The PDK used here is ASAP7 with modified .lib files: the timing, capacitance and power values were changed, while the .lef, .gds and wire RC files are unchanged. All results below are for the modified .lib, and differ from what the original PDK gives.

**config.mk**
```make
export PLATFORM = asap7
export DESIGN_NAME = nn_bus_responder
export DESIGN_NICKNAME = d
export VERILOG_FILES = /design/src/rtl/nn_bus_pkg.sv /design/src/rtl/rr_arbiter.sv /design/src/rtl/nn_bus_responder.sv
export SDC_FILE = /design/constraint.sdc
export NUM_CORES = 1
export LEC_CHECK = 0
export BUFFER_PORTS_ARGS = -buffer_cell BUFx2_ASAP7_75t_R
export CORE_AREA = 2 2 34.6 34.8
export CORNER = TC
export DETAILED_ROUTE_END_ITERATION = 10
export DIE_AREA = 0 0 36.6 36.8
export HOLD_SLACK_MARGIN = 12.0
export PLACE_DENSITY = 0.49
export SLEW_MARGIN = 5
export SYNTH_ARGS = -nofsm -noshare
export SYNTH_HDL_FRONTEND = slang
export SYNTH_SLANG_ARGS = --single-unit
export TC_NLDM_LIB_FILES = /design/modified/asap7sc7p5t_AO_RVT_TT_nldm_211120.lib /design/modified/asap7sc7p5t_INVBUF_RVT_TT_nldm_220122.lib /design/modified/asap7sc7p5t_OA_RVT_TT_nldm_211120.lib /design/modified/asap7sc7p5t_SIMPLE_RVT_TT_nldm_211120.lib /design/modified/asap7sc7p5t_SEQ_RVT_TT_nldm_220123.lib
```
**constraint.sdc**
```tcl
# times in ps, capacitances in fF
create_clock -name clk -period 320 [get_ports clk]
set_input_delay 48 -clock clk [delete_from_list [all_inputs] [get_ports clk]]
set_output_delay 48 -clock clk [all_outputs]
set_load 2 [all_outputs]
```
**src/rtl/nn_bus_pkg.sv**
```systemverilog
// rtl/nn_bus_pkg.sv - shared types and widths for the neuron-bus responder
package nn_bus_pkg;

  localparam int CFG_AW    = 17;
  localparam int DM_AW     = 16;
  localparam int DW        = 24;
  localparam int CFG_BUS_W = 256;

  typedef enum logic [2:0] {
    IDLE,
    RD,
    CAP,
    GRANT,
    WR
  } resp_state_t;

  function automatic logic [15:0] sat_inc16(input logic [15:0] v);
    return (v == 16'hFFFF) ? v : v + 16'd1;
  endfunction

endpackage

```
**src/rtl/rr_arbiter.sv**
```systemverilog
// rtl/rr_arbiter.sv - round-robin pointer with one-hot and index winner select
module rr_arbiter
  import nn_bus_pkg::*;
#(
  parameter int NREQ = 4,
  parameter int IW   = $clog2(NREQ)
) (
  input  logic            clk,
  input  logic            rst_n,
  input  logic [NREQ-1:0] req,
  input  logic            advance,
  input  logic [IW-1:0]   adv_idx,
  output logic            any_req,
  output logic [IW-1:0]   win_idx,
  output logic [NREQ-1:0] win_onehot
);

  logic [IW-1:0] ptr_q, ptr_d;

  always_comb begin
    ptr_d = ptr_q;
    if (advance) begin
      ptr_d = (adv_idx == IW'(NREQ - 1)) ? '0 : adv_idx + 1'b1;
    end
  end

  // Search starts at the pointer and wraps, so the most recent winner is served last.
  always_comb begin
    int            j;
    logic [IW-1:0] idx;
    any_req    = 1'b0;
    win_idx    = '0;
    win_onehot = '0;
    for (int i = 0; i < NREQ; i++) begin
      j = int'(ptr_q) + i;
      if (j >= NREQ) j = j - NREQ;
      idx = IW'(j);
      if (!any_req && req[idx]) begin
        any_req = 1'b1;
        win_idx = idx;
      end
    end
    win_onehot[win_idx] = any_req;
  end

  always_ff @(posedge clk or negedge rst_n) begin
    if (!rst_n) ptr_q <= '0;
    else        ptr_q <= ptr_d;
  end

endmodule

```
**src/rtl/nn_bus_responder.sv**
```systemverilog
// rtl/nn_bus_responder.sv - memory-side responder/arbiter for the neuron bus
// Optional grant statistics counters enabled by NN_RESP_STATS_EN.
module nn_bus_responder
  import nn_bus_pkg::*;
#(
  parameter int NREQ      = 4,
  parameter int CFG_LANES = 3
) (
  input  logic                              clk,
  input  logic                              reset,
  input  logic [NREQ-1:0]                   bus_request,
  input  logic [NREQ-1:0]                   pushout,
  input  logic [NREQ-1:0][7:0][CFG_AW-1:0]  config_address,
  input  logic [NREQ-1:0][DM_AW-1:0]        data_mem_address,
  input  logic [NREQ-1:0][DW-1:0]           data_mem_data,
  output logic [NREQ-1:0]                   bus_grant,
  output logic [CFG_BUS_W-1:0]              config_data,
  output logic                              cfg_rd_en,
  output logic [CFG_AW-1:0]                 cfg_rd_addr,
  input  logic [DW-1:0]                     cfg_rd_data,
  output logic                              dm_wr_en,
  output logic [DM_AW-1:0]                  dm_wr_addr,
`ifdef NN_RESP_STATS_EN
  output logic [15:0]                       rd_grants,
  output logic [15:0]                       wr_grants,
`endif
  output logic [DW-1:0]                     dm_wr_data
);

  localparam int IW = $clog2(NREQ);

  resp_state_t          state_q, state_d;
  logic [IW-1:0]        win_q, win_d;
  logic [2:0]           lane_q, lane_d;
  logic [2:0]           cap_lane_q, cap_lane_d;
  logic                 cap_en_q, cap_en_d;
  logic                 abort_q, abort_d;
  logic [CFG_BUS_W-1:0] config_data_q, config_data_d;
  logic                 arb_any, advance;
  logic [IW-1:0]        arb_idx;
  logic [NREQ-1:0]      arb_onehot;

  rr_arbiter #(.NREQ(NREQ), .IW(IW)) u_arb (
    .clk        (clk),
    .rst_n      (reset),
    .req        (bus_request),
    .advance    (advance),
    .adv_idx    (win_q),
    .any_req    (arb_any),
    .win_idx    (arb_idx),
    .win_onehot (arb_onehot)
  );

  always_comb begin
    state_d     = state_q;
    win_d       = win_q;
    lane_d      = lane_q;
    abort_d     = abort_q;
    advance     = 1'b0;
    bus_grant   = '0;
    cfg_rd_en   = 1'b0;
    cfg_rd_addr = '0;
    dm_wr_en    = 1'b0;
    dm_wr_addr  = '0;
    dm_wr_data  = '0;
    case (state_q)
      IDLE: begin
        abort_d = 1'b0;
        lane_d  = '0;
        if (arb_any) begin
          win_d   = arb_idx;
          state_d = (|(pushout & arb_onehot)) ? WR : RD;
        end
      end
      RD: begin
        cfg_rd_en   = 1'b1;
        cfg_rd_addr = config_address[win_q][lane_q];
        abort_d     = abort_q | ~bus_request[win_q];
        if (lane_q == 3'(CFG_LANES - 1)) state_d = CAP;
        else                             lane_d  = lane_q + 3'd1;
      end
      // A requester that let go at any point during the fetch gets no grant.
      CAP: state_d = (bus_request[win_q] && !abort_q) ? GRANT : IDLE;
      GRANT: begin
        bus_grant[win_q] = 1'b1;
        advance          = 1'b1;
        state_d          = IDLE;
      end
      WR: begin
        if (bus_request[win_q]) begin
          bus_grant[win_q] = 1'b1;
          dm_wr_en         = 1'b1;
          dm_wr_addr       = data_mem_address[win_q];
          dm_wr_data       = data_mem_data[win_q];
          advance          = 1'b1;
        end
        state_d = IDLE;
      end
      default: state_d = IDLE;
    endcase
  end

  // Read data returns one cycle after the strobe, so capture trails issue by a cycle.
  always_comb begin
    cap_en_d      = cfg_rd_en;
    cap_lane_d    = lane_q;
    config_data_d = config_data_q;
    if (cap_en_q) config_data_d[cap_lane_q*DW +: DW] = cfg_rd_data;
  end

  always_ff @(posedge clk or negedge reset) begin
    if (!reset) begin
      state_q       <= IDLE;
      win_q         <= '0;
      lane_q        <= '0;
      abort_q       <= 1'b0;
      cap_en_q      <= 1'b0;
      cap_lane_q    <= '0;
      config_data_q <= '0;
    end else begin
      state_q       <= state_d;
      win_q         <= win_d;
      lane_q        <= lane_d;
      abort_q       <= abort_d;
      cap_en_q      <= cap_en_d;
      cap_lane_q    <= cap_lane_d;
      config_data_q <= config_data_d;
    end
  end

  assign config_data = config_data_q;

`ifdef NN_RESP_STATS_EN
  logic [15:0] rd_grants_q, rd_grants_d, wr_grants_q, wr_grants_d;

  always_comb begin
    rd_grants_d = rd_grants_q;
    wr_grants_d = wr_grants_q;
    if (state_q == GRANT) rd_grants_d = sat_inc16(rd_grants_q);
    if (dm_wr_en)         wr_grants_d = sat_inc16(wr_grants_q);
  end

  always_ff @(posedge clk or negedge reset) begin
    if (!reset) begin
      rd_grants_q <= '0;
      wr_grants_q <= '0;
    end else begin
      rd_grants_q <= rd_grants_d;
      wr_grants_q <= wr_grants_d;
    end
  end

  assign rd_grants = rd_grants_q;
  assign wr_grants = wr_grants_q;
`endif

endmodule

```
**asap7_excerpts/config.mk**
```make
# Some lines of asap7/config.mk
# A value set with ?= is a default, which the design's own settings replace.
export DONT_USE_CELLS          = *x1p*_ASAP7* *xp*_ASAP7*
export DONT_USE_CELLS          += SDF* ICG*
export IO_PLACER_H             ?= M4
export IO_PLACER_V             ?= M5
export MIN_ROUTING_LAYER       ?= M2
export MIN_CLK_ROUTING_LAYER   ?= M4
export MAX_ROUTING_LAYER       ?= M7
```
**asap7_excerpts/tech.lef**
```lef
# Some lines of asap7/lef/asap7_tech_1x_201209.lef
LAYER M2
  TYPE ROUTING ;
  DIRECTION HORIZONTAL ;
  WIDTH 0.018 ;
  PITCH 0.045 0.036 ;
END M2
LAYER M3
  TYPE ROUTING ;
  DIRECTION VERTICAL ;
  PITCH 0.036 ;
  WIDTH 0.018 ;
END M3
LAYER M4
  TYPE ROUTING ;
  DIRECTION HORIZONTAL ;
  PITCH 0.048 ;
  WIDTH 0.024 ;
END M4
LAYER M5
  TYPE ROUTING ;
  DIRECTION VERTICAL ;
  PITCH 0.048 ;
  WIDTH 0.024 ;
END M5
LAYER M6
  TYPE ROUTING ;
  DIRECTION HORIZONTAL ;
  PITCH 0.064 ;
  WIDTH 0.032 ;
END M6
LAYER M7
  TYPE ROUTING ;
  DIRECTION VERTICAL ;
  PITCH 0.064 ;
  WIDTH 0.032 ;
  TYPE ROUTING ;
  DIRECTION VERTICAL ;
END M7
# Some lines of asap7/lef/asap7sc7p5t_28_R_1x_220121a.lef
SITE asap7sc7p5t
  CLASS CORE ;
  SIZE 0.054 BY 0.270 ;
END asap7sc7p5t
```
**asap7_excerpts/setRC.tcl**
```tcl
# Some lines of asap7/setRC.tcl
# Resistance in kohm and capacitance in fF, per um of wire. Final timing uses extracted values instead.
set_layer_rc -layer M2 -resistance 4.62311E-02 -capacitance 1.84542E-01
set_layer_rc -layer M3 -resistance 3.63251E-02 -capacitance 1.53955E-01
set_layer_rc -layer M4 -resistance 2.03083E-02 -capacitance 1.89434E-01
set_layer_rc -layer M5 -resistance 1.93005E-02 -capacitance 1.71593E-01
set_layer_rc -layer M6 -resistance 1.18619E-02 -capacitance 1.76146E-01
set_layer_rc -layer M7 -resistance 1.25311E-02 -capacitance 1.47030E-01
set_wire_rc -signal -resistance 3.23151E-02 -capacitance 1.73323E-01
set_wire_rc -clock -resistance 5.13971E-02 -capacitance 1.44549E-01
```
**asap7_excerpts/modified/cells.lib**
```liberty
/* modified .lib: these are not the original PDK's values */
/* An excerpt, not the whole library; the values are the modified ones that the flow read. It holds,
   for a selection of cell families, the type with the most total area after synthesis (run 1). Some
   cells of the worst setup path after synthesis (run 1) are included. Delay tables are given for
   some arcs of that path, cut to the rows and columns near its slews and loads. Where several
   tables fit an arc's edges, the slowest sets its delay; tables that set no delay on this path are
   left out. The other tables are samples, cut to their first index points. All files have the units
   and conditions of the first. Everything else is left out. */
/* /design/modified/asap7sc7p5t_AO_RVT_TT_nldm_211120.lib (modified) */
library (asap7sc7p5t_AO_RVT_TT_nldm_211120) {
  delay_model : table_lookup;
  capacitive_load_unit (1,ff);
  leakage_power_unit : "1pW";
  time_unit : "1ps";
  voltage_unit : "1V";
  nom_voltage : 0.7;
  lu_table_template (delay_template_7x7_x1) {
    variable_1 : input_net_transition;
    variable_2 : total_output_net_capacitance;
  }
  cell (AO21x1_ASAP7_75t_R) {
    area : 0.08748;
    leakage_power () {
      value : 95.8531;
    }
    pin (Y) {
      direction : output;
      function : "(A1 * A2) + (B)";
      max_capacitance : 46.08;
    }
    pin (A1) {
      direction : input;
      capacitance : 0.622748;
      rise_capacitance : 0.622748;
      fall_capacitance : 0.613176;
    }
    pin (A2) {
      direction : input;
      capacitance : 0.638422;
      rise_capacitance : 0.638422;
      fall_capacitance : 0.637963;
    }
    pin (B) {
      direction : input;
      capacitance : 0.639225;
      rise_capacitance : 0.632251;
      fall_capacitance : 0.639225;
    }
  }
  cell (AOI211x1_ASAP7_75t_R) {
    area : 0.17496;
    pin (Y) {
      direction : output;
      function : "(!A1 * !B * !C) + (!A2 * !B * !C)";
      max_capacitance : 46.08;
      timing () {
        related_pin : "A1";
        timing_sense : negative_unate;
        timing_type : combinational;
        cell_rise (delay_template_7x7_x1) {
          index_1 ("5, 10, 20");
          index_2 ("1.44, 2.88");
          values ( \
            "11.7125, 17.3044", \
            "12.5931, 18.1949", \
            "14.0794, 19.6875" \
          );
        }
      }
    }
    pin (A1) {
      direction : input;
      capacitance : 0.919914;
      rise_capacitance : 0.910964;
      fall_capacitance : 0.919914;
    }
    pin (A2) {
      direction : input;
      capacitance : 1.01366;
      rise_capacitance : 0.995987;
      fall_capacitance : 1.01366;
    }
    pin (B) {
      direction : input;
      capacitance : 0.986353;
      rise_capacitance : 0.970999;
      fall_capacitance : 0.986353;
    }
    pin (C) {
      direction : input;
      capacitance : 1.07989;
      rise_capacitance : 1.07989;
      fall_capacitance : 1.07913;
    }
  }
}
/* /design/modified/asap7sc7p5t_INVBUF_RVT_TT_nldm_220122.lib (modified) */
library (asap7sc7p5t_INVBUF_RVT_TT_nldm_211120) {
  lu_table_template (delay_template_7x7_x1) {
    variable_1 : input_net_transition;
    variable_2 : total_output_net_capacitance;
  }
  cell (BUFx2_ASAP7_75t_R) {
    area : 0.0729;
    leakage_power () {
      value : 135.062;
    }
    pin (Y) {
      direction : output;
      function : "A";
      max_capacitance : 92.16;
    }
    pin (A) {
      direction : input;
      capacitance : 0.641135;
      rise_capacitance : 0.641135;
      fall_capacitance : 0.641076;
    }
  }
  cell (BUFx6f_ASAP7_75t_R) {
    area : 0.1458;
    pin (Y) {
      direction : output;
      function : "A";
      max_capacitance : 184.32;
      timing () {
        related_pin : "A";
        timing_sense : positive_unate;
        timing_type : combinational;
        cell_rise (delay_template_7x7_x1) {
          index_1 ("10, 20, 40");
          index_2 ("5.76, 11.52, 23.04");
          values ( \
            "19.0248, 23.3259, 31.352", \
            "22.3535, 26.6368, 34.6557", \
            "27.4626, 31.793, 39.852" \
          );
        }
      }
    }
    pin (A) {
      direction : input;
      capacitance : 1.44344;
      rise_capacitance : 1.44203;
      fall_capacitance : 1.44344;
    }
  }
  cell (INVx1_ASAP7_75t_R) {
    area : 0.04374;
    leakage_power () {
      value : 30.6953;
    }
    pin (Y) {
      direction : output;
      function : "!A";
      max_capacitance : 46.08;
    }
    pin (A) {
      direction : input;
      capacitance : 0.768711;
      rise_capacitance : 0.768711;
      fall_capacitance : 0.768362;
    }
  }
  cell (INVx2_ASAP7_75t_R) {
    area : 0.05832;
    pin (Y) {
      direction : output;
      function : "!A";
      max_capacitance : 92.16;
      timing () {
        related_pin : "A";
        timing_sense : negative_unate;
        timing_type : combinational;
        cell_rise (delay_template_7x7_x1) {
          index_1 ("5, 10, 20");
          index_2 ("1.44, 2.88");
          values ( \
            "4.15582, 6.02543", \
            "5.29878, 7.15994", \
            "7.08525, 9.48429" \
          );
        }
      }
    }
    pin (A) {
      direction : input;
      capacitance : 1.47908;
      rise_capacitance : 1.47908;
      fall_capacitance : 1.4776;
    }
  }
}
/* /design/modified/asap7sc7p5t_OA_RVT_TT_nldm_211120.lib (modified) */
library (asap7sc7p5t_OA_RVT_TT_nldm_211120) {
  lu_table_template (delay_template_7x7_x1) {
    variable_1 : input_net_transition;
    variable_2 : total_output_net_capacitance;
  }
  power_lut_template (power_template_7x7_x1) {
    variable_1 : input_transition_time;
    variable_2 : total_output_net_capacitance;
  }
  cell (OA211x2_ASAP7_75t_R) {
    area : 0.11664;
    leakage_power () {
      value : 101.405;
    }
    pin (Y) {
      direction : output;
      function : "(A1 * B * C) + (A2 * B * C)";
      max_capacitance : 92.16;
      timing () {
        related_pin : "C";
        timing_sense : positive_unate;
        timing_type : combinational;
        when : "(A1 * A2 * B)";
        cell_fall (delay_template_7x7_x1) {
          index_1 ("5, 10");
          index_2 ("1.44, 2.88");
          values ( \
            "20.3532, 22.5834", \
            "21.2563, 23.4995" \
          );
        }
      }
      internal_power () {
        related_pin : "C";
        when : "(!A1 * A2 * B)";
        rise_power (power_template_7x7_x1) {
          index_1 ("5, 10");
          index_2 ("1.44, 2.88");
          values ( \
            "0.180626, 0.18656", \
            "0.178735, 0.184801" \
          );
        }
      }
    }
    pin (A1) {
      direction : input;
      capacitance : 0.419759;
      rise_capacitance : 0.415486;
      fall_capacitance : 0.419759;
    }
    pin (A2) {
      direction : input;
      capacitance : 0.444541;
      rise_capacitance : 0.44432;
      fall_capacitance : 0.444541;
    }
    pin (B) {
      direction : input;
      capacitance : 0.338678;
      rise_capacitance : 0.338678;
      fall_capacitance : 0.333292;
    }
    pin (C) {
      direction : input;
      capacitance : 0.34783;
      rise_capacitance : 0.34783;
      fall_capacitance : 0.340436;
    }
  }
}
/* /design/modified/asap7sc7p5t_SIMPLE_RVT_TT_nldm_211120.lib (modified) */
library (asap7sc7p5t_SIMPLE_RVT_TT_nldm_211120) {
  lu_table_template (delay_template_7x7_x1) {
    variable_1 : input_net_transition;
    variable_2 : total_output_net_capacitance;
  }
  power_lut_template (power_template_7x7_x1) {
    variable_1 : input_transition_time;
    variable_2 : total_output_net_capacitance;
  }
  cell (AND2x2_ASAP7_75t_R) {
    area : 0.08748;
    leakage_power () {
      value : 106.348;
    }
    pin (Y) {
      direction : output;
      function : "(A * B)";
      max_capacitance : 92.16;
      timing () {
        related_pin : "A";
        timing_sense : positive_unate;
        timing_type : combinational;
        cell_rise (delay_template_7x7_x1) {
          index_1 ("5, 10, 20");
          index_2 ("1.44, 2.88");
          values ( \
            "12.1654, 14.4087", \
            "12.9237, 15.1602", \
            "14.369, 16.6017" \
          );
        }
      }
    }
    pin (A) {
      direction : input;
      capacitance : 0.449493;
      rise_capacitance : 0.449493;
      fall_capacitance : 0.437196;
    }
    pin (B) {
      direction : input;
      capacitance : 0.489479;
      rise_capacitance : 0.489203;
      fall_capacitance : 0.489479;
    }
  }
  cell (NAND2x1_ASAP7_75t_R) {
    area : 0.08748;
    leakage_power () {
      value : 97.622;
    }
    pin (Y) {
      direction : output;
      function : "(!A) + (!B)";
      max_capacitance : 46.08;
      timing () {
        related_pin : "A";
        timing_sense : negative_unate;
        timing_type : combinational;
        cell_fall (delay_template_7x7_x1) {
          index_1 ("20, 40");
          index_2 ("0.72, 1.44");
          values ( \
            "9.25393, 11.4326", \
            "11.5035, 14.1889" \
          );
        }
      }
      internal_power () {
        related_pin : "B";
        rise_power (power_template_7x7_x1) {
          index_1 ("5, 10");
          index_2 ("0.72, 1.44");
          values ( \
            "0.195834, 0.203624", \
            "0.18813, 0.194233" \
          );
        }
      }
    }
    pin (A) {
      direction : input;
      capacitance : 0.891165;
      rise_capacitance : 0.891165;
      fall_capacitance : 0.858574;
    }
    pin (B) {
      direction : input;
      capacitance : 0.891298;
      rise_capacitance : 0.889959;
      fall_capacitance : 0.891298;
    }
  }
  cell (NOR2x1_ASAP7_75t_R) {
    area : 0.08748;
    leakage_power () {
      value : 55.8027;
    }
    pin (Y) {
      direction : output;
      function : "(!A * !B)";
      max_capacitance : 46.08;
      timing () {
        related_pin : "A";
        timing_sense : negative_unate;
        timing_type : combinational;
        cell_rise (delay_template_7x7_x1) {
          index_1 ("5, 10, 20");
          index_2 ("0.72, 1.44");
          values ( \
            "7.88173, 10.2644", \
            "9.15863, 11.5601", \
            "11.186, 13.8582" \
          );
        }
      }
    }
    pin (A) {
      direction : input;
      capacitance : 1.08147;
      rise_capacitance : 1.04084;
      fall_capacitance : 1.08147;
    }
    pin (B) {
      direction : input;
      capacitance : 1.09855;
      rise_capacitance : 1.09855;
      fall_capacitance : 1.09589;
    }
  }
  cell (OR3x1_ASAP7_75t_R) {
    area : 0.08748;
    leakage_power () {
      value : 80.0171;
    }
    pin (Y) {
      direction : output;
      function : "(A) + (B) + (C)";
      max_capacitance : 46.08;
    }
    pin (A) {
      direction : input;
      capacitance : 0.585594;
      rise_capacitance : 0.585594;
      fall_capacitance : 0.583518;
    }
    pin (B) {
      direction : input;
      capacitance : 0.547531;
      rise_capacitance : 0.536326;
      fall_capacitance : 0.547531;
    }
    pin (C) {
      direction : input;
      capacitance : 0.547815;
      rise_capacitance : 0.535563;
      fall_capacitance : 0.547815;
    }
  }
  cell (OR4x1_ASAP7_75t_R) {
    area : 0.10206;
    pin (Y) {
      direction : output;
      function : "(A) + (B) + (C) + (D)";
      max_capacitance : 46.08;
      timing () {
        related_pin : "C";
        timing_sense : positive_unate;
        timing_type : combinational;
        cell_fall (delay_template_7x7_x1) {
          index_1 ("5, 10");
          index_2 ("0.72, 1.44");
          values ( \
            "30.5771, 34.0314", \
            "31.4688, 34.9289" \
          );
        }
      }
    }
    pin (A) {
      direction : input;
      capacitance : 0.590213;
      rise_capacitance : 0.590213;
      fall_capacitance : 0.586573;
    }
    pin (B) {
      direction : input;
      capacitance : 0.546336;
      rise_capacitance : 0.535663;
      fall_capacitance : 0.546336;
    }
    pin (C) {
      direction : input;
      capacitance : 0.542299;
      rise_capacitance : 0.531659;
      fall_capacitance : 0.542299;
    }
    pin (D) {
      direction : input;
      capacitance : 0.56156;
      rise_capacitance : 0.549244;
      fall_capacitance : 0.56156;
    }
  }
  cell (TIEHIx1_ASAP7_75t_R) {
    area : 0.04374;
    leakage_power () {
      value : 0.78915;
    }
    pin (H) {
      direction : output;
      function : "1";
    }
  }
  cell (XNOR2x2_ASAP7_75t_R) {
    area : 0.16038;
    leakage_power () {
      value : 139.557;
    }
    pin (Y) {
      direction : output;
      function : "(A * B) + (!A * !B)";
      max_capacitance : 92.16;
      timing () {
        related_pin : "A";
        timing_sense : positive_unate;
        timing_type : combinational;
        when : "B";
        cell_rise (delay_template_7x7_x1) {
          index_1 ("5, 10, 20");
          index_2 ("1.44, 2.88");
          values ( \
            "18.5456, 21.6754", \
            "19.5234, 22.6529", \
            "21.4274, 24.5464" \
          );
        }
      }
    }
    pin (A) {
      direction : input;
      capacitance : 0.992108;
      rise_capacitance : 0.987761;
      fall_capacitance : 0.992108;
    }
    pin (B) {
      direction : input;
      capacitance : 0.959155;
      rise_capacitance : 0.959155;
      fall_capacitance : 0.852485;
    }
  }
}
/* /design/modified/asap7sc7p5t_SEQ_RVT_TT_nldm_220123.lib (modified) */
library (asap7sc7p5t_SEQ_RVT_TT_nldm_220123) {
  lu_table_template (delay_template_7x7) {
    variable_1 : input_net_transition;
    variable_2 : total_output_net_capacitance;
  }
  power_lut_template (passive_power_template_7x1) {
    variable_1 : input_transition_time;
  }
  cell (DFFASRHQNx1_ASAP7_75t_R) {
    area : 0.37908;
    leakage_power () {
      value : 187.561;
    }
    pin (QN) {
      direction : output;
      function : "IQN";
      max_capacitance : 46.08;
      timing () {
        related_pin : "CLK";
        timing_sense : non_unate;
        timing_type : rising_edge;
        cell_fall (delay_template_7x7) {
          index_1 ("5, 10");
          index_2 ("1.44, 2.88");
          values ( \
            "36.6238, 42.3461", \
            "37.7105, 43.4356" \
          );
        }
      }
    }
    pin (CLK) {
      direction : input;
      capacitance : 0.518447;
      rise_capacitance : 0.518447;
      fall_capacitance : 0.516428;
      internal_power () {
        when : "(!D * !RESETN * !SETN * !QN)";
        rise_power (passive_power_template_7x1) {
          index_1 ("5, 10, 20");
          values ( \
            "0.208271, 0.206004, 0.202198" \
          );
        }
      }
    }
    pin (D) {
      direction : input;
      capacitance : 0.62908;
      rise_capacitance : 0.62908;
      fall_capacitance : 0.625806;
    }
    pin (RESETN) {
      direction : input;
      capacitance : 0.828565;
      rise_capacitance : 0.828565;
      fall_capacitance : 0.825803;
    }
    pin (SETN) {
      direction : input;
      capacitance : 1.20898;
      rise_capacitance : 1.20651;
      fall_capacitance : 1.20898;
    }
    ff (IQN,IQNN) {
      clear : "!SETN";
      clocked_on : "CLK";
      next_state : "!D";
      preset : "!RESETN";
    }
  }
}
```
(results with the modified .lib)
**The excerpt's cells in the synthesized netlist (run 1)**

Instances and area:

| library cell | number | total area (sq um) |
|---|---|---|
| DFFASRHQNx1 | 207 | 78.470 |
| OA211x2 | 317 | 36.975 |
| NAND2x1 | 396 | 34.642 |
| INVx1 | 485 | 21.214 |
| AO21x1 | 193 | 16.884 |
| BUFx2 | 211 | 15.382 |
| AND2x2 | 144 | 12.597 |
| OR3x1 | 76 | 6.648 |
| NOR2x1 | 33 | 2.887 |
| OR4x1 | 21 | 2.143 |
| AOI211x1 | 10 | 1.750 |
| BUFx6f | 6 | 0.875 |
| XNOR2x2 | 1 | 0.160 |
| INVx2 | 2 | 0.117 |
| TIEHIx1 | 1 | 0.044 |
| types not in the excerpt (20) | 369 | 37.777 |
| total | 2472 | 268.564 |

**Cell delays on the worst setup path before layout (run 1)**

Ideal clock, no wire load.

- Path type: register to output
- Launch clock arrival: 0.0 ps

Arc by arc:

| library cell | pins | transitions | slew at the input (ps) | fanout | load capacitance (fF) | arc delay (ps) |
|---|---|---|---|---|---|---|
| DFFASRHQNx1 | CLK -> QN | rise -> fall | 0.0 | 1 | 1.44 | 35.6 |
| BUFx6f | A -> Y | fall -> fall | 17.5 | 9 | 10.70 | 26.1 |
| INVx2 | A -> Y | fall -> rise | 17.1 | 3 | 2.84 | 8.7 |
| BUFx6f | A -> Y | rise -> rise | 10.4 | 10 | 7.43 | 20.4 |
| BUFx3 | A -> Y | rise -> rise | 15.3 | 10 | 8.91 | 30.0 |
| NAND2x1 | A -> Y | rise -> fall | 30.4 | 1 | 0.34 | 9.1 |
| OA211x2 | C -> Y | fall -> fall | 7.6 | 1 | 0.54 | 19.4 |
| OR4x1 | C -> Y | fall -> fall | 6.9 | 1 | 0.50 | 29.9 |
| OA21x2 | A2 -> Y | fall -> fall | 10.6 | 1 | 0.92 | 13.2 |
| AOI211x1 | A1 -> Y | fall -> rise | 5.4 | 1 | 2.00 | 14.0 |

- Arrival: 206.4 ps
- Required time: 272.0 ps
- Slack: 65.6 ps

(results with the modified .lib)
==> results of run 1 <==
==> kinds of logic after synthesis <==
| kind of cell | share of synthesized area [%] |
|---|---|
| other cells | 0.0326 |
| flops | 29.2 |
| buf+inv | 16.5 |
| xor+xnor | 0.119 |
| compound gates | 27.6 |
| simple gates | 26.5 |
==> state kept, by name (all words and copies together) (netlist names) <==
| name | count |
|---|---|
| abort_q | 1 |
| cap_en_q | 1 |
| cap_lane_d | 3 |
| cap_lane_q | 3 |
| config_data | 192 |
| state_q | 3 |
| u_arb.ptr_q | 2 |
| win_q | 2 |
==> metal layers <==
metal | part of all wire (%) | routed length, µm | up-vias
M1 | - | - | 9977
M2 | 33 | 4910 | 14983
M3 | 41 | 6120 | 2342
M4 | 16 | 2380 | 673
M5 | 11 | 1580 | 24
M6 | 0.20 | 30 | 4
M7 | 0 | 0 | -
==> area by class of cell <==
class / count / area share (%)
inverter: 487 / 5.85
clock buffer: 17 / 1.22
timing repair buffer: 1149 / 25.7
clock inverter: 5 / 0.266
sequential: 207 / 21.4
timing repair inverter: 7 / 0.186
multi-input combinational: 1487 / 39.8
tap: 301 / 2.39
tie: 271 / 3.23
==> Yosys cell counts <==
master / n / area [µm²]
DFFASRHQNx1: 207 / 78.5
OR3x1: 76 / 6.65
OA21x2: 138 / 14.1
OR4x1: 21 / 2.14
OA211x2: 317 / 37.0
AOI211x1: 10 / 1.75
INVx1: 485 / 21.2
INVx2: 2 / 0.117
BUFx6f: 6 / 0.875
AND5x1: 1 / 0.117
OR5x1: 23 / 2.68
TIEHIx1: 1 / 0.0437
NAND2x1: 396 / 34.6
OAI21x1: 3 / 0.350
BUFx2: 211 / 15.4
AOI22x1: 1 / 0.146
AO21x1: 193 / 16.9
OA31x2: 1 / 0.219
AND2x2: 144 / 12.6
BUFx4f: 4 / 0.467
AO32x1: 1 / 0.117
TIELOx1: 1 / 0.0437
XNOR2x2: 1 / 0.160
BUFx12f: 2 / 0.525
NOR3x1: 7 / 1.12
XOR2x2: 1 / 0.160
AND3x1: 28 / 2.45
AOI21x1: 1 / 0.117
AND4x1: 15 / 1.53
OR2x2: 51 / 4.46
AO22x1: 22 / 2.89
NOR2x1: 33 / 2.89
AO221x1: 2 / 0.292
BUFx3: 66 / 5.77
AO211x2: 1 / 0.233
==> what timing repair did <==
item | in CTS | in global routing
pin swaps | 8 | 49
cloned | 13 | 6
hold endpoints to repair | 143 | 3
setup buffers | 4 | 6
resized for setup | 146 | 76
hold buffers | 58 | 3
setup endpoints to repair | 63 | 62
==> power by group through the flow <==
stage | logic, µW | registers (µW) | clock network (µW)
floorplan | 3040 | 981 | 0
global placement | 4080 | 1020 | 0
detailed placement | 4090 | 1020 | 0
CTS | 4300 | 1010 | 674
global route | 4580 | 1030 | 698
finish | 4400 | 1010 | 668
==> critical path, stage by stage, from the launching register on <==
cell and delay, ps:
DFFASRHQNx1 47, BUFx6f 30, BUFx10 37, NAND2x1 21, OA211x2 15, OR3x1 13, AO21x1 12, AND4x1 26
NOR3x1 22, BUFx2 30
==> worst min path at each step <==
stage,startpoint,to,slack (ps),cells past startpoint
after floorplan,abort_q,abort_q,34,1
after global placement,abort_q,abort_q,36,1
after detailed placement,abort_q,abort_q,36,1
after CTS,bus_request[1],state_q[1],12,4
after global routing,cfg_rd_data[17],config_data[41],12,4
final,cfg_rd_data[1],config_data[121],16,4
==> through the flow <==
stage | instances | worst slack, ps | setup TNS [ps] | power, µW | utilization, %
floorplan | 2741 | 65.6 | 0 | 4030 | -
global placement | 3819 | -12.8 | -18.0 | 5100 | 33.0
detailed placement | 3819 | -11.6 | -15.9 | 5100 | 33.0
CTS | 3916 | -84.8 | -4836 | 5980 | 34.5
global route | 3931 | -97.0 | -5627 | 6300 | 34.9
finish | 3931 | -85.2 | -4844 | 6080 | 34.9
==> metrics.cfg, run 1 <==
[pwr]
power_frac_clock_pct = 11.0
power_density_nw_per_um2 = 16500
vdd_drop_max_v = 0.0104
p_leak_uw = 0.260
power_switching_uw = 2730
swShare_pct = 44.9
share_seq_of_total_power_pct = 16.6
p_int_uw = 3350
comb_power_share_pct = 72.4

[route]
postRouteAntennaNets = 0
drc = 0
routed_via_density = 7.12
post_drt_wl_per_cell_um = 3.82
via_count = 28003
wirelength_um = 15000
firstDrtPassIters = 4
drt_iter0_drc = 654

[grt]
use_m4_pct = 9.00
busiest_layer = M2
grt_max_degree = 60
grt_overflow = 0
track_usage_pct = 12.5
first_global_vias = 24367
grt_pass1_wl_um = 19500
gr-usage-m3_pct = 22.1
m2_usage_pct = 23.9

[floorplanning]
ios = 1057
rows = 120
die_x_um = 36.6
start_util_pct = 25.5
die_h_um = 36.8
die_area_um2 = 1350
core-area_um2 = 1050

[finish]
synthToLayoutAreaGrowth_pct = 36.8
fillers = 5856
antenna_cells = 0
fin_area_um2 = 367
register_area_um2 = 78.5
nets = 4361
multi_input_area_um2 = 146
final_common_cell = BUFx2
drive_gt1_share_pct = 50.9
final_cell_mix = BUFx2 (1,000), INVx1 (484), NAND2x1 (387)

[timing]
fmaxAchievable_mhz = 2470
slew_headroom_pct = 48.5
min_period_over_period_pct = 127
skew_ps = 10.8
hold_ws_ps = 16.0
slew_violations = 0
fin_ws_ps = -85.2
tightest_slew_ps = 165
setup_viol_count_final = 62
fin_crit_ps = 405
rsz0062_at_grt = yes
hold_violations = 0

[worst_setup_path]
worst-setup-path-type = flop to output port
reg2reg_depth = 5
cp-start-kind = flop
end_kind = output port
reg2reg_from = cap_lane_q[1]
crit_arrival_ps = 357
endpoint = cfg_rd_addr[1]
r2r_slack_ps = 53
cp-startpoint = win_q[0]
r2r_end = config_data[24]
cp_max_fo = 59
critPathRequiredTime_ps = 272

[min_path]
hold_class = input pin to flop

[logic_synthesis]
syn-cell-area_um2 = 269
ys_warn_count = 1
ys_ff_latch = 207
syn_area_per_cell_um2 = 0.109
ys_seq_area_share_pct = 29.2
synth.distinct_cells = 35
syn-instance-count = 2472

[cts]
cts-root-buf = BUFx8
h-tree-depth = 1
clkTransAtPathRegs_ps = 19
cts_buffers = 13
cts.path.max_buffers = 3
clk_latency_ps = 90
cts.sinks = 207
cts_tree = built

[job]
max_cap_viol_count = 0

[placed_design]
placed_area_um2 = 348
place.gp.congestion = 0.646
place_hpwl_um = 12700
io_buffers = 992

[outcome]
status = finished with violations
failed_checks = negative setup slack

Power figures use the tool's default switching activity.
==> inputs of run 2 (changes only) <==
--- a/config.mk
+++ b/config.mk
@@ -6,14 +6,16 @@
 export NUM_CORES = 1
 export LEC_CHECK = 0
 export BUFFER_PORTS_ARGS = -buffer_cell BUFx2_ASAP7_75t_R
-export CORE_AREA = 2 2 34.6 34.8
+export CORE_AREA = 0.8 0.8 35.5 35.7
 export CORNER = TC
 export DETAILED_ROUTE_END_ITERATION = 10
-export DIE_AREA = 0 0 36.6 36.8
+export DIE_AREA = 0 0 36.3 36.5
 export HOLD_SLACK_MARGIN = 12.0
-export PLACE_DENSITY = 0.49
+export PLACE_DENSITY = 0.45
 export SLEW_MARGIN = 5
 export SYNTH_ARGS = -nofsm -noshare
 export SYNTH_HDL_FRONTEND = slang
+export SYNTH_HIERARCHICAL = 1
+export SYNTH_MINIMUM_KEEP_SIZE = 0
 export SYNTH_SLANG_ARGS = --single-unit
 export TC_NLDM_LIB_FILES = /design/modified/asap7sc7p5t_AO_RVT_TT_nldm_211120.lib /design/modified/asap7sc7p5t_INVBUF_RVT_TT_nldm_220122.lib /design/modified/asap7sc7p5t_OA_RVT_TT_nldm_211120.lib /design/modified/asap7sc7p5t_SIMPLE_RVT_TT_nldm_211120.lib /design/modified/asap7sc7p5t_SEQ_RVT_TT_nldm_220123.lib
(results with the modified .lib)
==> run 2 against run 1 <==
Effect of this change:
- the flow still finishes with violations (negative setup slack)
- maximum frequency decreased by 3.4%
- register-to-register slack gained 9 ps
- die area is 1.6% lower
- critical path type unchanged
- sequential power up 5%
- final cell count fell by 1.9%
- largest cell class unchanged
==> metrics.cfg, run 2 <==
[outcome]
status = finished with violations
failed_checks = negative setup slack

[logic_synthesis]
ys_warn_count = 33  ; +32
syn-instance-count = 2393  ; -3.2%
synth_ff_type = DFFASRHQNx1
syn_area_per_cell_um2 = 0.111  ; +2.1%
ys_seq_area_share_pct = 29.6  ; +0.34 points
yosys.area.top_type_share_pct = 29.6  ; +0.34 points
synth_commonest_cells = INVx1 (416), AO21x1 (294), NAND2x1 (266)
synth_area_leaders = DFFASRHQNx1 (30%), OA211x2 (11%), AO21x1 (9.7%), NAND2x1 (8.8%), INVx1 (6.9%)
synth.distinct_cells = 38  ; +8.6%
ys_ff_latch = 207  ; unchanged
synthArstFlopShare_pct = 100  ; unchanged
synth_most_common_cell = INVx1
synth_top_cell_by_area = DFFASRHQNx1
syn-cell-area_um2 = 265  ; -1.2%

[route]
wirelength_um = 13800  ; -8.0%
postRouteAntennaNets = 0  ; unchanged
drc = 0  ; unchanged
post_drt_wl_per_cell_um = 3.58  ; -6.2%
wl_m4_um = 1970  ; -17%
drt_iter0_drc = 644  ; -1.5%
routed_via_density = 7.26  ; +2.0%
dr_wl_m3_um = 5950  ; -2.7%
via_count = 28012  ; +0.032%
m2Wirelength_um = 4860  ; -0.96%
firstDrtPassIters = 5  ; +1

[pwr]
power_switching_uw = 2990  ; +9.6%
vdd_drop_max_v = 0.00544  ; -48%
share_seq_of_total_power_pct = 16.1  ; -0.5 points
p_leak_uw = 0.248  ; -4.5%
swShare_pct = 45.4  ; +0.51 points
comb_power_share_pct = 74.6  ; +2.2 points
power_uw = 6590  ; +8.4%
p_int_uw = 3600  ; +7.4%
power_density_nw_per_um2 = 18200  ; +9.8%
power_frac_clock_pct = 9.2  ; -1.8 points

[worst_setup_path]
critPathRequiredTime_ps = 272  ; about the same
worst_path_largest_cell_delay_ps = 48  ; about the same
cp-start-kind = flop
crit_path_cell_trace = BUFx3 > BUFx24 > AND2x2 > AO21x1 > AOI22x1 > AND4x1 > AOI211x1 > BUFx2
crit_arrival_ps = 371  ; +14 ps
end_kind = output port
worst-setup-path-type = flop to output port
slowest_stage = DFFASRHQNx1
cp_max_fo = 117  ; +98%

[cts]
h-tree-depth = 1  ; unchanged
cts_buffers = 13  ; unchanged
cts.path.max_buffers = 3  ; unchanged
cts_tree = built
cts-root-buf = BUFx8
clkTransAtPathRegs_ps = 20  ; about the same
clk_latency_ps = 86  ; -4 ps
cts.sinks = 207  ; unchanged

[grt]
grt_overflow = 0  ; unchanged
grt_max_degree = 118  ; +97%
first_global_vias = 24569  ; +0.83%
grt_pass1_wl_um = 18000  ; -7.6%
track_usage_pct = 11.7  ; -0.83 points

[placed_design]
place.gp.congestion = 0.650  ; +0.56%
io_buffers = 992  ; unchanged
place_hpwl_um = 11200  ; -12%

[finish]
nets = 4267  ; -2.2%
final_common_cell = BUFx2
final_cell_mix = BUFx2 (1,006), INVx1 (415), AO21x1 (293)
antenna_cells = 0  ; unchanged
drive_gt1_share_pct = 52.5  ; +1.6 points
largest_reg_flops = 192  ; unchanged
final_util_pct = 30.0  ; -4.9 points
synthToLayoutAreaGrowth_pct = 36.6

[timing]
slew_violations = 0  ; unchanged
setup_viol_count_final = 62  ; unchanged
fmaxAchievable_mhz = 2380  ; -3.4%
hold_ws_ps = 16.7  ; +0.649 ps
skew_ps = 9.23  ; -1.62 ps
fin_ws_ps = -99.4  ; -14.2 ps
hold_violations = 0  ; unchanged
tightest_slew_ps = 194  ; +29.3 ps
slew_headroom_pct = 39.4  ; -9.2 points
min_period_over_period_pct = 131  ; +4.4 points
rsz0062_at_grt = yes
fin_crit_ps = 419  ; +14.2 ps

[floorplanning]
die_area_um2 = 1320  ; -1.6%
ios = 1057  ; unchanged
core-area_um2 = 1210  ; +15%
die_h_um = 36.5  ; -0.82%
rows = 129  ; +7.5%
die_x_um = 36.3  ; -0.82%
start_util_pct = 22.0  ; -3.5 points

[job]
max_cap_viol_count = 0  ; unchanged

[min_path]
hold_class = input pin to flop

[run 2: cell count changes after synthesis, moves of 29 or more]
cell,previous run,this run
AND2x2,144,205
AND3x1,28,57
AO21x1,193,294
AOI22x1,1,33
INVx1,485,416
NAND2x1,396,266
OA211x2,317,248
OA21x2,138,107
OA33x2,0,35
OR3x1,76,35
[run 2: metrics by stage]
step | setup slack, ps | std cells | TNS, ps | cell area, µm²
2_1_floorplan | 76.0 | 2661 | 0 | 277
3_3_place_gp | 10.8 | 3747 | 0 | 344
3_5_place_dp | 11.2 | 3747 | 0 | 344
4_1_cts | -63.7 | 3826 | -2846 | 356
5_1_grt | -94.5 | 3857 | -4221 | 363
6_report | -99.4 | 3857 | -3665 | 363
[run 2: worst paths after layout]
path	start	cells past startpoint	endpoint	slack, ps
setup / recovery	win_q[0]	8	cfg_rd_addr[13]	-99
hold / removal	cfg_rd_data[0]	3	config_data[0]	17
setup reg to reg	cap_lane_q[0]	7	config_data[89]	63
hold reg to reg	config_data[89]	2	config_data[89]	42
max in group asynchronous	reset	5	config_data[19]	176
min in group asynchronous	reset	4	cap_lane_q[2]	29
[run 2: power by group through the flow]
stage / clock network [µW] / logic (µW) / registers, µW
after detailed placement: 0 / 4530 / 1080
after global placement: 0 / 4530 / 1080
final: 608 / 4920 / 1060
after global routing: 637 / 5090 / 1080
after floorplan: 0 / 3420 / 1040
after CTS: 616 / 4670 / 1070
[run 2: timing repair]
| item | in CTS | in global routing |
|---|---|---|
| pin swaps | 5 | 9 |
| hold buffers | 48 | 2 |
| setup buffers | 5 | 11 |
| hold endpoints to repair | 145 | 2 |
| cloned | 6 | 18 |
| gates resized for setup | 86 | 79 |
| setup endpoints to repair | 63 | 63 |
[run 2: worst max-delay path, delay by kind of cell, from the launching register on]
kind / cells / cell delay (ps)
simple gates: 2 / 61
compound gates: 3 / 37
buf+inv: 3 / 85
flops: 1 / 48
[run 2: layout make-up]
class | instances | area, µm²
Tap cell | 323 | 9.42
Fill cell | 6362 | 845
Sequential cell | 207 | 78.5
Inverter | 418 | 18.4
Timing Repair Buffer | 1147 | 93.6
Clock buffer | 15 | 3.88
Multi-Input combinational cell | 1471 | 146
Tie cell | 271 | 11.9
Clock inverter | 5 | 0.671
[run 2: layer usage]
layer	track usage (%)	share of wire [%]
M3	21.4	43
M6	0	0
M5	5.13	7.3
M4	7.17	14
M7	0	0.12
M2	24.2	35
[run 2: cell families after synthesis]
group / synth area share [%]
AOI/OAI and AO/OA: 31.0
buffers and inverters: 15.7
and+or+nand+nor: 23.7
DFF: 29.6
other: 0.0494
xor gates and xnor gates: 0.0604
